### config.mk
export PLATFORM = asap7
export DESIGN_NAME = ram_n
export DESIGN_NICKNAME = d
export VERILOG_FILES = /design/src/rtl/ram_n.sv
export SDC_FILE = /design/constraint.sdc
export NUM_CORES = 1
export LEC_CHECK = 0
export BUFFER_PORTS_ARGS = -buffer_cell BUFx3_ASAP7_75t_R
export CELL_PAD_IN_SITES_DETAIL_PLACEMENT = 2
export CELL_PAD_IN_SITES_GLOBAL_PLACEMENT = 2
export CORE_AREA = 1.5 1.5 18.1 18.3
export CORNER = BC
export DETAILED_ROUTE_END_ITERATION = 8
export DIE_AREA = 0 0 19.6 19.8
export GPL_TIMING_DRIVEN = 0
export PLACE_DENSITY_LB_ADDON = 0.1
export SYNTH_ARGS = -nofsm -noshare
export SYNTH_HDL_FRONTEND = slang
export SYNTH_SLANG_ARGS = --single-unit
### constraint.sdc
# times in ps, capacitances in fF
create_clock -name clk -period 170 [get_ports clk]
set_input_delay 0 -clock clk [delete_from_list [all_inputs] [get_ports clk]]
set_output_delay 0 -clock clk [all_outputs]
set_load 2 [all_outputs]
### src/rtl/ram_n.sv
// rtl/ram_n.sv - parametrised single-port word RAM with built-in clear sequencer
//
// Purpose: WIDTH x 2**ADDR_WIDTH word memory. After reset, and on a clear
// request, a sweep writes zero to every word, one word per cycle, while busy=1.
// Writes and clear requests made while busy=1 are ignored.
//
// Configuration macro: RAM_N_REGOUT_EN
//   defined   : out is registered (1-cycle read latency, read-before-write)
//   undefined : out is combinational (0-cycle read latency)
//
// Ports:
//   clk      in   1           rising-edge clock
//   rst_n    in   1           asynchronous active-low reset
//   address  in   ADDR_WIDTH  read/write address
//   in       in   WIDTH       write data
//   load     in   1           write enable
//   clear    in   1           request to zero the whole memory
//   out      out  WIDTH       read data (0 while busy)
//   busy     out  1           clear sweep in progress
module ram_n #(
  parameter int WIDTH      = 16,
  parameter int ADDR_WIDTH = 3
) (
  input  logic                  clk,
  input  logic                  rst_n,
  input  logic [ADDR_WIDTH-1:0] address,
  input  logic [WIDTH-1:0]      in,
  input  logic                  load,
  input  logic                  clear,
  output logic [WIDTH-1:0]      out,
  output logic                  busy
);

  localparam int DEPTH = 2 ** ADDR_WIDTH;

  typedef enum logic {
    IDLE  = 1'b0,
    CLEAR = 1'b1
  } state_t;

  state_t                  state;
  state_t                  state_nxt;
  logic [ADDR_WIDTH-1:0]   ptr;
  logic [ADDR_WIDTH-1:0]   ptr_nxt;

  logic                    mem_we;
  logic [ADDR_WIDTH-1:0]   mem_addr;
  logic [WIDTH-1:0]        mem_wdata;
  logic [WIDTH-1:0]        mem [DEPTH];

  // Reset lands in CLEAR so the memory is swept to zero after release;
  // the array itself carries no reset.
  always_ff @(posedge clk or negedge rst_n) begin
    if (!rst_n) begin
      state <= CLEAR;
      ptr   <= '0;
    end else begin
      state <= state_nxt;
      ptr   <= ptr_nxt;
    end
  end

  always_comb begin
    state_nxt = state;
    ptr_nxt   = ptr;
    mem_we    = 1'b0;
    mem_addr  = address;
    mem_wdata = in;
    case (state)
      IDLE: begin
        // clear wins over a same-cycle load
        if (clear) begin
          state_nxt = CLEAR;
          ptr_nxt   = '0;
        end else if (load) begin
          mem_we = 1'b1;
        end
      end
      CLEAR: begin
        // The sweep port owns the memory; load and clear are ignored here.
        mem_we    = 1'b1;
        mem_addr  = ptr;
        mem_wdata = '0;
        ptr_nxt   = ptr + 1'b1;  // wraps to 0 after the last word
        if (&ptr) begin
          state_nxt = IDLE;
        end
      end
      default: begin
        state_nxt = CLEAR;
        ptr_nxt   = '0;
      end
    endcase
  end

  always_ff @(posedge clk) begin
    if (mem_we) begin
      mem[mem_addr] <= mem_wdata;
    end
  end

  assign busy = (state == CLEAR);

`ifdef RAM_N_REGOUT_EN
  // Captures the pre-write word, giving read-before-write on a same-address
  // access; a cycle spent in CLEAR captures 0.
  always_ff @(posedge clk or negedge rst_n) begin
    if (!rst_n) begin
      out <= '0;
    end else if (state == CLEAR) begin
      out <= '0;
    end else begin
      out <= mem[address];
    end
  end
`else
  assign out = busy ? '0 : mem[address];
`endif

endmodule

# --- After elaboration in Yosys (flattened, before gate mapping) ---
# Memory sizes are Yosys's and may differ from the RTL's.
# Cells that the tools add are included.
op_classes:
  eq_ne: 1
  addsub: 1
  n_reduce_logical: 1
  bitwise: 1
  n_mux: 13
ops:
  columns: ["operator", "count"]
  rows:
  - ["$mux 16", 2]
  - ["$mux 1", 6]
  - ["$mux 3", 2]
  - ["$pmux 3 s2", 1]
  - ["$pmux 1 s2", 2]
  - ["$add 3x1->3 const B", 1]
  - ["$reduce_and 3->1", 1]
  - ["$ne 2x2->1 const B", 1]
  - ["$not 1->1", 1]
totals:
  reg_bits: 4
  output_inout_bits: 17
  n_memories: 1
  mem_bits_rw: 128
memory_table:
  columns: ["memory", "depth", "width", "rd", "rd_ports_with_merged_regs", "wr", "line_no", "rtl"]
  rows:
  - ["mem", 8, 16, 1, 0, 1, "49", "logic [WIDTH-1:0] mem [DEPTH];"]

# --- Longest topological paths before layout ---
# Gate-level depths: netlist (run 1).
depth:
  depth_word: 5
  ltp_mapped: 7
  depth_no_buf: 4

# --- Worst setup path after synthesis (run 1) ---
# No wires, ideal clock.
synth_path:
  kind: "register to register"
  startpoint: "reg ptr[1]"
  endpoint: "mem mem[1][10]"
  t_required_ps: 154.8
  n_path_buf: 2
  stages_incl_launch_ff: 7
  setup_time_ps: 15.2
  period_less_slack_ps: 191.7
  arrival_time_ps: 176.5
  path_slack_ps: -21.7
  cell_sequence: "DFFASRHQNx1 INVx1 OR3x1 BUFx2 AO21x1 BUFx2 AO21x1"
synth_between:
  elab_chain_len: 1
synth_rtl:
  columns: ["element", "line_no", "rtl"]
  rows:
  - ["start, declared", "43", "logic [ADDR_WIDTH-1:0] ptr;"]
  - ["start signal, assigned", "59", "ptr <= ptr_nxt;"]
  - ["$mux 3", "69", "case (state)"]
  - ["end, declared", "49", null]
# No other way between the ends.

# --- Worst setup path after layout (run 1) ---
layout_path:
  startpoint: "reg state, in the netlist busy"
  endpoint: "mem mem[4][9]"
layout_between:
  elab_chain_len: 4
  elab_cells_between_ends: 6
  classes_between: "mux (5); bitwise (1)"
layout_rtl:
  columns: ["element", "line_no", "rtl"]
  rows:
  - ["start, declared", "41", "state_t state;"]
  - ["start signal, assigned", "58", "state <= state_nxt;"]
  - ["$not 1->1", null, null]
  - ["$pmux 1 s2", "69", null]
  - ["$mux 1", "97", "if (mem_we) begin"]
  - ["$mux 1 (implied by the code)", "98", "mem[mem_addr] <= mem_wdata;"]
# Parallel ways exist; a longest one is shown, timed or not.

==> parameters.txt, run 1 <==
Parameter                              Value

Outcome
  Result of the run    finished, violations left
  Failing checks    setup timing

Placement
  Placement-stage cell area    107 um^2
  Worst setup slack before clock tree synthesis    -44.8 ps
  HPWL after detailed placement    2320 um
  Placed cell count    929
  Buffers on Ports    37
  Global placement routability congestion    0.571

Yosys
  Flops & latches, synth    132
  Cell area after technology mapping    99.9 um^2
  Count of cell types in the netlist    31
  Sequential cell area fraction in the yosys report    38.9%
  Yosys warning count    1
  Post-synthesis average cell area    0.130 um^2
  Number of standard cells after synthesis    767

Timing
  Tightest Pin Transition    56.8 ps
  Hold Slack    1.17 ps
  Final period util    127%
  Aggregate negative setup slack    -5235 ps
  Top achievable clock speed    4.63 GHz
  Number of max-slew violations in the final report    0
  Worst Skew    3.58 ps
  Number of hold violations in the final report    0
  Total setup violations reported at the end of the flow    146
  Worst setup margin    -45.9 ps
  Period minus WS final    216 ps
  Max-slew headroom at the worst pin    82.2%
  Setup repair after global routing missed its margin    yes

Routing
  Wire length on M4    146 um
  Routed length on M2    1270 um
  Avg WL per Cell    2.92 um
  Wire length reported by the detailed router    3120 um
  Number of vias per cell    7.68
  Vias    8201
  M3 wire len    1660 um
  Remaining design rule violation count    0
  Pre-antenna DRT Iters    4
  Violation count after the first detailed-route iteration    192
  Antenna Nets Post-Route    0

Setup path
  Launching element of the worst setup path    busy
  Critical path endpoint    mem[4][9]
  Critical Path AT    268 ps
  Maximum fanout count along the critical path    10
  Critical path class    register to register
  Launch point of the worst reg-to-reg path    busy
  WP data required    222 ps
  Length in cells of the worst reg-to-reg path    8
  Sort of element at the end of the critical path    register
  Endpoint of the lowest-slack register-to-register path    mem[4][9]
  Kind of start point of the critical path    register
  Worst-case register-to-register setup slack    -46 ps

Clock tree
  Clock latency on the worst-skew pair    63 ps
  CTS Buf Count    17
  TritonCTS clock tree    built
  Clock Pin Slew Worst Setup and Hold Paths    12 ps
  Number of levels in the clock H-tree    4
  Clock Tree Root    BUFx4_ASAP7_75t_R
  Maximum count of clock buffers along a single path    2
  Sink count of the clock tree    132

Global route
  Overall fraction of global-route tracks in use    9.70%
  Largest net degree at the start of global routing    17
  Via count of the first global-routing pass    7898
  First-pass GRT wire length    4590 um
  GRT Residual Overflow    0

Pwr
  Cell leakage power    82.4 nW
  Peak supply drop    12900 uV
  Pwr per Cell Area    49600 mW/mm^2
  Share of power burned in the clock network    22.8%
  Switching part of the total    36.1%
  Reported net switching power    2.22 mW
  Sequential cell fraction of total power    38.5%
  Relative contribution of combinational cells to total power    38.7%
  Internal Dissipation    3.92 mW

Finish
  Fraction of layout cells with a size suffix above 1    37.1%
  Number of fill cells    1737
  Number of antenna cells inserted    0
  Post-route cell area    124 um^2
  Area Overhead vs Synth    23.9%
  Final net count    956
  Post-route non-filler standard cell count    1068

Floorplanning
  Floorplan row count    61
  Starting density of the core    36.6%
  Placeable Area    273 um^2
  DIE HEIGHT    19.8 um
  Width of the die    19.6 um
  Boundary Pins    40
  Die ar.    388 um^2

Min path
  Kind of path behind the tightest hold check    input port to register
  Launch instance of the worst min-delay path    in[11]

Job
  Max capacitance violation total    0
through the flow:
stage / power, mW / utilization, %
2_1_floorplan: 4.11 / -
3_3_place_gp: 4.46 / 39.3
3_5_place_dp: 4.51 / 39.3
4_1_cts: 6.10 / 45.0
5_1_grt: 6.31 / 45.3
6_report: 6.14 / 45.3
cell type report:
class,count,area [um^2],share of cell area [%]
plain buffers,74,8.16,6.60
clock buffers,24,5.06,4.09
clock inverters,8,0.685,0.554
inverters,73,3.28,2.65
multi-input cells,487,52.2,42.2
flip-flops and latches,132,38.8,31.4
well taps,122,3.56,2.87
tie cells,4,0.175,0.141
repair buffers,144,11.8,9.54
state kept, by name, indices dropped and copies added (netlist names):
signal	flops
mem	128
busy	1
ptr	3
timing repair:
item,in CTS,in global routing
endpoints found under the hold margin,136,2
resized for setup,58,14
pin swaps,9,3
cloned,2,0
endpoints found under the setup margin,147,149
hold buffers,84,2
setup buffers,18,1
cell usage in the layout, fill, tap and decap left out, types with 17 or more instances in the layout:
master,Yosys,layout
INVx1_ASAP7_75t_R,71,70
NAND2x1_ASAP7_75t_R,70,67
DFFHQNx1_ASAP7_75t_R,128,128
AND4x1_ASAP7_75t_R,32,32
AO21x1_ASAP7_75t_R,67,66
OA21x2_ASAP7_75t_R,17,17
AOI21x1_ASAP7_75t_R,34,34
BUFx3_ASAP7_75t_R,9,63
AO221x1_ASAP7_75t_R,48,48
AND3x1_ASAP7_75t_R,18,18
OAI21x1_ASAP7_75t_R,81,81
BUFx6f_ASAP7_75t_R,6,23
BUFx2_ASAP7_75t_R,58,120
AND2x2_ASAP7_75t_R,20,17
OR3x1_ASAP7_75t_R,20,19
OA211x2_ASAP7_75t_R,48,48
Yosys cell counts:
library cell | count | area share (%)
NAND2x1_ASAP7_75t_R | 70 | 6.1
OA211x2_ASAP7_75t_R | 48 | 5.6
OR3x2_ASAP7_75t_R | 1 | 0.10
AO221x1_ASAP7_75t_R | 48 | 7.0
BUFx3_ASAP7_75t_R | 9 | 0.79
NAND2x2_ASAP7_75t_R | 1 | 0.15
OR3x1_ASAP7_75t_R | 20 | 1.8
AND3x1_ASAP7_75t_R | 18 | 1.6
AND4x1_ASAP7_75t_R | 32 | 3.3
AND2x2_ASAP7_75t_R | 20 | 1.8
AO32x1_ASAP7_75t_R | 3 | 0.35
INVx1_ASAP7_75t_R | 71 | 3.1
OR4x1_ASAP7_75t_R | 16 | 1.6
INVx2_ASAP7_75t_R | 1 | 0.058
DFFASRHQNx1_ASAP7_75t_R | 4 | 1.5
BUFx6f_ASAP7_75t_R | 6 | 0.88
OR2x2_ASAP7_75t_R | 1 | 0.088
BUFx4f_ASAP7_75t_R | 1 | 0.12
AOI21x1_ASAP7_75t_R | 34 | 4.0
OA21x2_ASAP7_75t_R | 17 | 1.7
AO21x1_ASAP7_75t_R | 67 | 5.9
XOR2x2_ASAP7_75t_R | 1 | 0.16
AOI22x1_ASAP7_75t_R | 4 | 0.58
OA31x2_ASAP7_75t_R | 1 | 0.22
DFFHQNx1_ASAP7_75t_R | 128 | 37
OR4x2_ASAP7_75t_R | 1 | 0.12
OAI21x1_ASAP7_75t_R | 81 | 9.5
INVx5_ASAP7_75t_R | 1 | 0.10
NOR2x1_ASAP7_75t_R | 3 | 0.26
TIEHIx1_ASAP7_75t_R | 1 | 0.044
BUFx2_ASAP7_75t_R | 58 | 4.2
worst min path at each step:
stage	end	slack, ps	cells after the start
final	mem[1][11]	1	6
after global routing	mem[5][7]	-0.4	6
after CTS	mem[5][6]	0.2	6
after detailed placement	ptr[0]	-5	1
after global placement	ptr[0]	-6	1
after floorplan	busy	-26	0
routing by layer:
metal	track usage, %	share of wire [%]
M2	21.5	41
M7	0	0
M6	0	0
M5	1.67	1.4
M3	21.7	53
M4	1.78	4.7
cells by family after synthesis:
kind of cell	share of synthesized area, %
XOR/XNOR	0.161
AND/OR/NAND/NOR	16.8
flip-flops	38.9
other	0.0438
buffers and inverters	9.28
AO/OA/AOI/OAI	34.8
power by group through the flow:
stage / Sequential (mW) / Clock (mW) / Combinational (mW)
3_3_place_gp: 2.40 / 0 / 2.06
4_1_cts: 2.37 / 1.40 / 2.33
3_5_place_dp: 2.41 / 0 / 2.10
2_1_floorplan: 2.37 / 0 / 1.74
5_1_grt: 2.39 / 1.44 / 2.47
6_report: 2.36 / 1.40 / 2.38
worst max-delay path: stages (launching register included):
cell and delay, ps:
DFFASRHQNx1_ASAP7_75t_R 42, BUFx6f_ASAP7_75t_R 15, BUFx4f_ASAP7_75t_R 18, INVx5_ASAP7_75t_R 9
OR4x2_ASAP7_75t_R 36, BUFx6f_ASAP7_75t_R 22, BUFx6f_ASAP7_75t_R 20, AO221x1_ASAP7_75t_R 26
OAI21x1_ASAP7_75t_R 7
No activity file was read; power rests on OpenSTA's default activity.
==> run 2: changes to the inputs <==
- CORE_AREA: 1.5 1.5 18.1 18.3 -> 1.5 1.5 17.9 18.1
- CTS_BUF_LIST: not set -> BUFx8_ASAP7_75t_R
- DIE_AREA: 0 0 19.6 19.8 -> 0 0 19.4 19.6
- HOLD_SLACK_MARGIN: not set -> 2.0
==> parameters.txt, run 2 (synthesis results as in run 1) <==
Parameter                              Value

Outcome
  Result of the run    finished, violations left
  Failing checks    setup timing

Timing
  Worst setup margin    -35.8 ps (+10.1 ps)
  Hold Slack    3.07 ps (+1.91 ps)
  Tightest Pin Transition    55.1 ps (-1.71 ps)
  Setup repair after global routing missed its margin    yes
  Total setup violations reported at the end of the flow    144 (-1.4%)
  Number of max-slew violations in the final report    0 (unchanged)
  Worst Skew    3.25 ps (-0.337 ps)
  Top achievable clock speed    4.86 GHz (+4.9%)
  Max-slew headroom at the worst pin    82.8% (+0.53 points)
  Period minus WS final    206 ps (-10.1 ps)
  Number of hold violations in the final report    0 (unchanged)
  Final period util    121% (-5.9 points)

Routing
  Avg WL per Cell    3.04 um (+4.1%)
  Antenna Nets Post-Route    0 (unchanged)
  Pre-antenna DRT Iters    5 (+1)
  Vias    8119 (-1.0%)
  Remaining design rule violation count    0 (unchanged)
  Number of vias per cell    7.62 (-0.81%)
  Wire length reported by the detailed router    3240 um (+3.9%)
  Violation count after the first detailed-route iteration    245 (+28%)

Global route
  Overall fraction of global-route tracks in use    10.1% (+0.37 points)
  GRT Residual Overflow    0 (unchanged)
  Via count of the first global-routing pass    7841 (-0.72%)
  Largest net degree at the start of global routing    17 (unchanged)
  First-pass GRT wire length    4690 um (+2.3%)

Pwr
  Peak supply drop    12200 uV (-5.3%)
  Cell leakage power    84.6 nW (+2.6%)
  Pwr per Cell Area    48100 mW/mm^2 (-3.2%)
  Overall power    5.95 mW (-3.2%)

Floorplanning
  DIE HEIGHT    19.6 um (-1.0%)
  Width of the die    19.4 um (-1.0%)
  Starting density of the core    37.1% (+0.48 points)
  Die ar.    380 um^2 (-2.0%)
  Floorplan row count    61 (unchanged)
  Boundary Pins    40 (unchanged)
  Placeable Area    269 um^2 (-1.3%)

Clock tree
  Clock latency on the worst-skew pair    48 ps (-15 ps)
  Sink count of the clock tree    132 (unchanged)
  Maximum count of clock buffers along a single path    2 (unchanged)
  Clock Tree Root    BUFx8_ASAP7_75t_R
  Number of levels in the clock H-tree    4 (unchanged)
  CTS Buf Count    17 (unchanged)
  Clock Pin Slew Worst Setup and Hold Paths    13 ps (about the same)
  TritonCTS clock tree    built

Placement
  Placement-stage cell area    107 um^2 (unchanged)
  HPWL after detailed placement    2310 um (-0.30%)
  Worst setup slack before clock tree synthesis    -43.8 ps (+0.952 ps)
  Buffers on Ports    37 (unchanged)
  Global placement routability congestion    0.576 (+0.91%)

Finish
  Area Overhead vs Synth    23.9% (about the same)
  Number of flip-flops under the largest register name    128 (unchanged)
  Number of antenna cells inserted    0 (unchanged)
  Most frequent cells in the layout    128 x DFFHQNx1_ASAP7_75t_R, 87 x BUFx2_ASAP7_75t_R, 81 x OAI21x1_ASAP7_75t_R
  Final net count    956 (unchanged)
  Post-route cell area    124 um^2 (about the same)
  Largest Register    mem
  Most common cell after layout, fill and taps aside    DFFHQNx1_ASAP7_75t_R
  Number of fill cells    1713 (-1.4%)
  Fraction of layout cells with a size suffix above 1    36.9% (-0.24 points)

Setup path
  Sort of element at the end of the critical path    register
  Maximum fanout count along the critical path    7 (-3)
  Kind of start point of the critical path    register
  WP data required    208 ps (-14 ps)
  Critical Path AT    244 ps (-25 ps)
  Critical path class    register to register

Job
  Max capacitance violation total    0 (unchanged)

Min path
  Kind of path behind the tightest hold check    input port to register
-- run 2: cell count changes in the layout (fill, tap and decap cells not counted), sizes merged --
| cell | change |
|---|---|
| BUF | -7 |
| INV | +5 |
-- run 2: cell type report --
| type | instances | area, um^2 | share of cell area, % |
|---|---|---|---|
| multi-input cells | 487 | 52.1 | 42.1 |
| flip-flops and latches | 132 | 38.8 | 31.4 |
| repair buffers | 144 | 13.0 | 10.5 |
| plain buffers | 74 | 8.70 | 7.03 |
| well taps | 122 | 3.56 | 2.87 |
| inverters | 73 | 3.28 | 2.65 |
| clock buffers | 17 | 2.97 | 2.40 |
| clock inverters | 13 | 1.08 | 0.872 |
| tie cells | 4 | 0.175 | 0.141 |
-- run 2: stage by stage --
stage	cells	setup TNS, ps	utilization (%)
finish	1066	-3722	45.9
global route	1066	-4285	45.9
CTS	1056	-3711	45.4
detailed placement	929	-3892	39.8
global placement	929	-3576	39.8
floorplan	770	-1301	-
-- run 2: routing by layer --
metal	vias to the layer above	wire [um]	GRT usage [%]
M7	-	0	0
M6	0	0	0
M5	0	47	1.71
M4	46	191	1.81
M3	372	1760	23.1
M2	4616	1240	21.6
M1	3085	-	-
-- run 2: path summary, 6_finish.rpt --
path                       startpoint         end  slack (ps)  cells past startpoint
setup / recovery                 busy   mem[0][5]         -36                      8
hold / removal                  in[3]   mem[7][3]           3                      5
setup reg to reg                 busy   mem[0][5]         -36                      8
hold reg to reg            mem[6][10]  mem[6][10]          35                      1
max in group asynchronous       rst_n        busy         136                      7
min in group asynchronous       rst_n      ptr[2]          12                      7
-- run 2: what timing repair did --
item                                    CTS  global route
endpoints found under the setup margin  147           148
hold endpoints to repair                136             1
resized for setup                        90            16
pin swaps                                11            11
cloned                                    9             3
hold buffers                             55             1
setup buffers                            33             7
-- run 2: where the power goes --
part	total [mW]	internal [mW]	switching [mW]
Sequential	2.36	2.03	0.332
Combinational	2.59	1.19	1.40
Clock	1.00	0.494	0.506
Total	5.95	3.71	2.24
-- run 2: worst max-delay path: stages, from the launching register on --
cell,delay (ps)
DFFASRHQNx1_ASAP7_75t_R,43
BUFx6f_ASAP7_75t_R,18
INVx5_ASAP7_75t_R,8
OR4x2_ASAP7_75t_R,37
BUFx6f_ASAP7_75t_R,23
BUFx6f_ASAP7_75t_R,18
BUFx12f_ASAP7_75t_R,13
AO221x1_ASAP7_75t_R,24
OAI21x1_ASAP7_75t_R,6
==> run 3: changes to the inputs <==
- CORE_AREA: 1.5 1.5 17.9 18.1 -> 1.5 1.5 17.1 17.3
- DIE_AREA: 0 0 19.4 19.6 -> 0 0 18.6 18.8
- clock period: 170 -> 200 ps (I/O delays scaled with it)
==> parameters.txt, run 3 (synthesis results as in run 1) <==
Parameter                              Value

Finish
  Area Overhead vs Synth    19.8%
  Register area    38.8 um^2 (unchanged)
  Largest Register    mem
  Total area of multi-input combinational cells    52.1 um^2 (-0.14%)
  Number of antenna cells inserted    0 (unchanged)
  Most frequent cells in the layout    128 x DFFHQNx1_ASAP7_75t_R, 109 x BUFx2_ASAP7_75t_R, 81 x OAI21x1_ASAP7_75t_R
  Number of flip-flops under the largest register name    128 (unchanged)
  Final net count    936 (-2.1%)
  Number of fill cells    1601 (-6.5%)
  Most common cell after layout, fill and taps aside    DFFHQNx1_ASAP7_75t_R
  Fraction of layout cells with a size suffix above 1    35.4% (-1.4 points)

Placement
  Global placement routability congestion    0.586 (+1.6%)
  Worst setup slack before clock tree synthesis    -15.4 ps (+28.4 ps)
  HPWL after detailed placement    2260 um (-2.1%)
  Buffers on Ports    37 (unchanged)

Timing
  Setup repair after global routing missed its margin    yes
  Number of max-slew violations in the final report    0 (unchanged)
  Number of hold violations in the final report    0 (unchanged)
  Hold Slack    3.51 ps (+0.438 ps)
  Tightest Pin Transition    56.2 ps (+1.12 ps)
  Period minus WS final    206 ps
  Worst Skew    3.51 ps (+0.264 ps)
  Max-slew headroom at the worst pin    82.4% (-0.35 points)
  Worst setup margin    -5.80 ps (+30.0 ps)
  Final period util    103%
  Total setup violations reported at the end of the flow    16 (-89%)
  Top achievable clock speed    4.86 GHz

Floorplanning
  Floorplan row count    58 (-4.9%)
  Die ar.    350 um^2 (-8.0%)
  DIE HEIGHT    18.8 um (-4.1%)
  Width of the die    18.6 um (-4.1%)
  Boundary Pins    40 (unchanged)
  Starting density of the core    41.0% (+3.9 points)
  Placeable Area    244 um^2 (-9.6%)

Routing
  Number of vias per cell    7.86 (+3.2%)
  Remaining design rule violation count    0 (unchanged)
  Wire length reported by the detailed router    3050 um (-5.8%)
  Violation count after the first detailed-route iteration    204 (-17%)
  Pre-antenna DRT Iters    4 (-1)
  Vias    8187 (+0.84%)
  Antenna Nets Post-Route    0 (unchanged)
  Avg WL per Cell    2.93 um (-3.6%)

Clock tree
  Clock latency on the worst-skew pair    49 ps (about the same)
  Sink count of the clock tree    132 (unchanged)
  Number of levels in the clock H-tree    4 (unchanged)
  CTS Buf Count    17 (unchanged)
  TritonCTS clock tree    built
  Clock Pin Slew Worst Setup and Hold Paths    15 ps (+2 ps)
  Maximum count of clock buffers along a single path    2 (unchanged)
  Clock Tree Root    BUFx8_ASAP7_75t_R

Setup path
  WP data required    200 ps (-8 ps)
  Kind of start point of the critical path    register
  Maximum fanout count along the critical path    7 (unchanged)
  Critical path class    register to output port
  Sort of element at the end of the critical path    output port
  Critical Path AT    206 ps (-38 ps)

Global route
  First-pass GRT wire length    4490 um (-4.4%)
  GRT Residual Overflow    0 (unchanged)
  Largest net degree at the start of global routing    17 (unchanged)
  Via count of the first global-routing pass    7741 (-1.3%)
  Overall fraction of global-route tracks in use    10.5% (+0.47 points)

Pwr
  Cell leakage power    76.4 nW (-9.6%)
  Pwr per Cell Area    40800 mW/mm^2 (-15%)
  Peak supply drop    8390 uV (-31%)

Min path
  Kind of path behind the tightest hold check    input port to register

Outcome
  Failing checks    setup timing
  Result of the run    finished, violations left

Job
  Max capacitance violation total    0 (unchanged)
==> run 3: cell types whose count changed in the layout (fill, tap and decap cells not counted), sizes merged <==
cell / before / now
CKINVDC: 0 / 2
BUF: 235 / 217
INV: 86 / 84
==> run 3: through the flow <==
stage	total power, mW	cell area [um^2]	util, %	setup TNS [ps]	std cells
6_report	4.88	120	49.1	-59.0	1042
5_1_grt	5.01	120	49.1	-155	1042
4_1_cts	4.80	118	48.6	-66.4	1033
3_5_place_dp	3.79	107	43.8	-858	923
3_3_place_gp	3.74	107	43.8	-677	923
2_1_floorplan	3.46	100	-	0	770
==> run 3: worst max-delay path: stages, from the launching register on <==
cell	delay (ps)
DFFASRHQNx1_ASAP7_75t_R	43
BUFx6f_ASAP7_75t_R	19
BUFx12f_ASAP7_75t_R	14
AND2x4_ASAP7_75t_R	16
BUFx6f_ASAP7_75t_R	15
OA21x2_ASAP7_75t_R	13
AO21x1_ASAP7_75t_R	18
BUFx3_ASAP7_75t_R	16
==> run 3: power breakdown <==
part	total (mW)	leakage, nW	switching, mW	internal (mW)
clock network	0.927	3.81	0.456	0.471
logic	1.96	51.4	1.14	0.825
registers	1.99	21.2	0.272	1.72
==> run 3: area by class of cell <==
cell class / count / area share (%)
Clock buffer: 19 / 2.78
Sequential cell: 132 / 32.5
Clock inverter: 13 / 1.35
Tie cell: 4 / 0.146
Tap cell: 116 / 2.83
Inverter: 73 / 2.73
Buffer: 72 / 5.59
Timing Repair Buffer: 126 / 8.60
Multi-Input combinational cell: 487 / 43.5
==> run 3: metal layers <==
layer	part of all wire, %	routed length (um)	GRT usage (%)	up-vias
M3	55	1660	24.2	397
M1	-	-	-	3047
M7	0	0	0	-
M6	0	0	0	0
M5	1.7	52	1.79	0
M4	6.0	184	2.07	45
M2	38	1150	22.5	4698
==> run 3: path summary, 6_finish.rpt <==
check,from,to,slack [ps],depth (start not counted)
min in group asynchronous,rst_n,ptr[1],12,7
max in group asynchronous,rst_n,busy,167,7
setup reg to reg,busy,mem[5][5],1,8
hold / removal,in[10],mem[6][10],4,6
hold reg to reg,mem[0][2],mem[0][2],35,1
setup / recovery,busy,out[15],-6,7
==> run 3: what timing repair did <==
item | 4_1_cts | 5_1_grt
gates resized for setup | 25 | 17
hold endpoints to repair | 136 | 0
hold buffers | 65 | 0
gates cloned | 2 | 0
setup endpoints to repair | 111 | 106
pin swaps | 2 | 7
setup buffers | 11 | 11
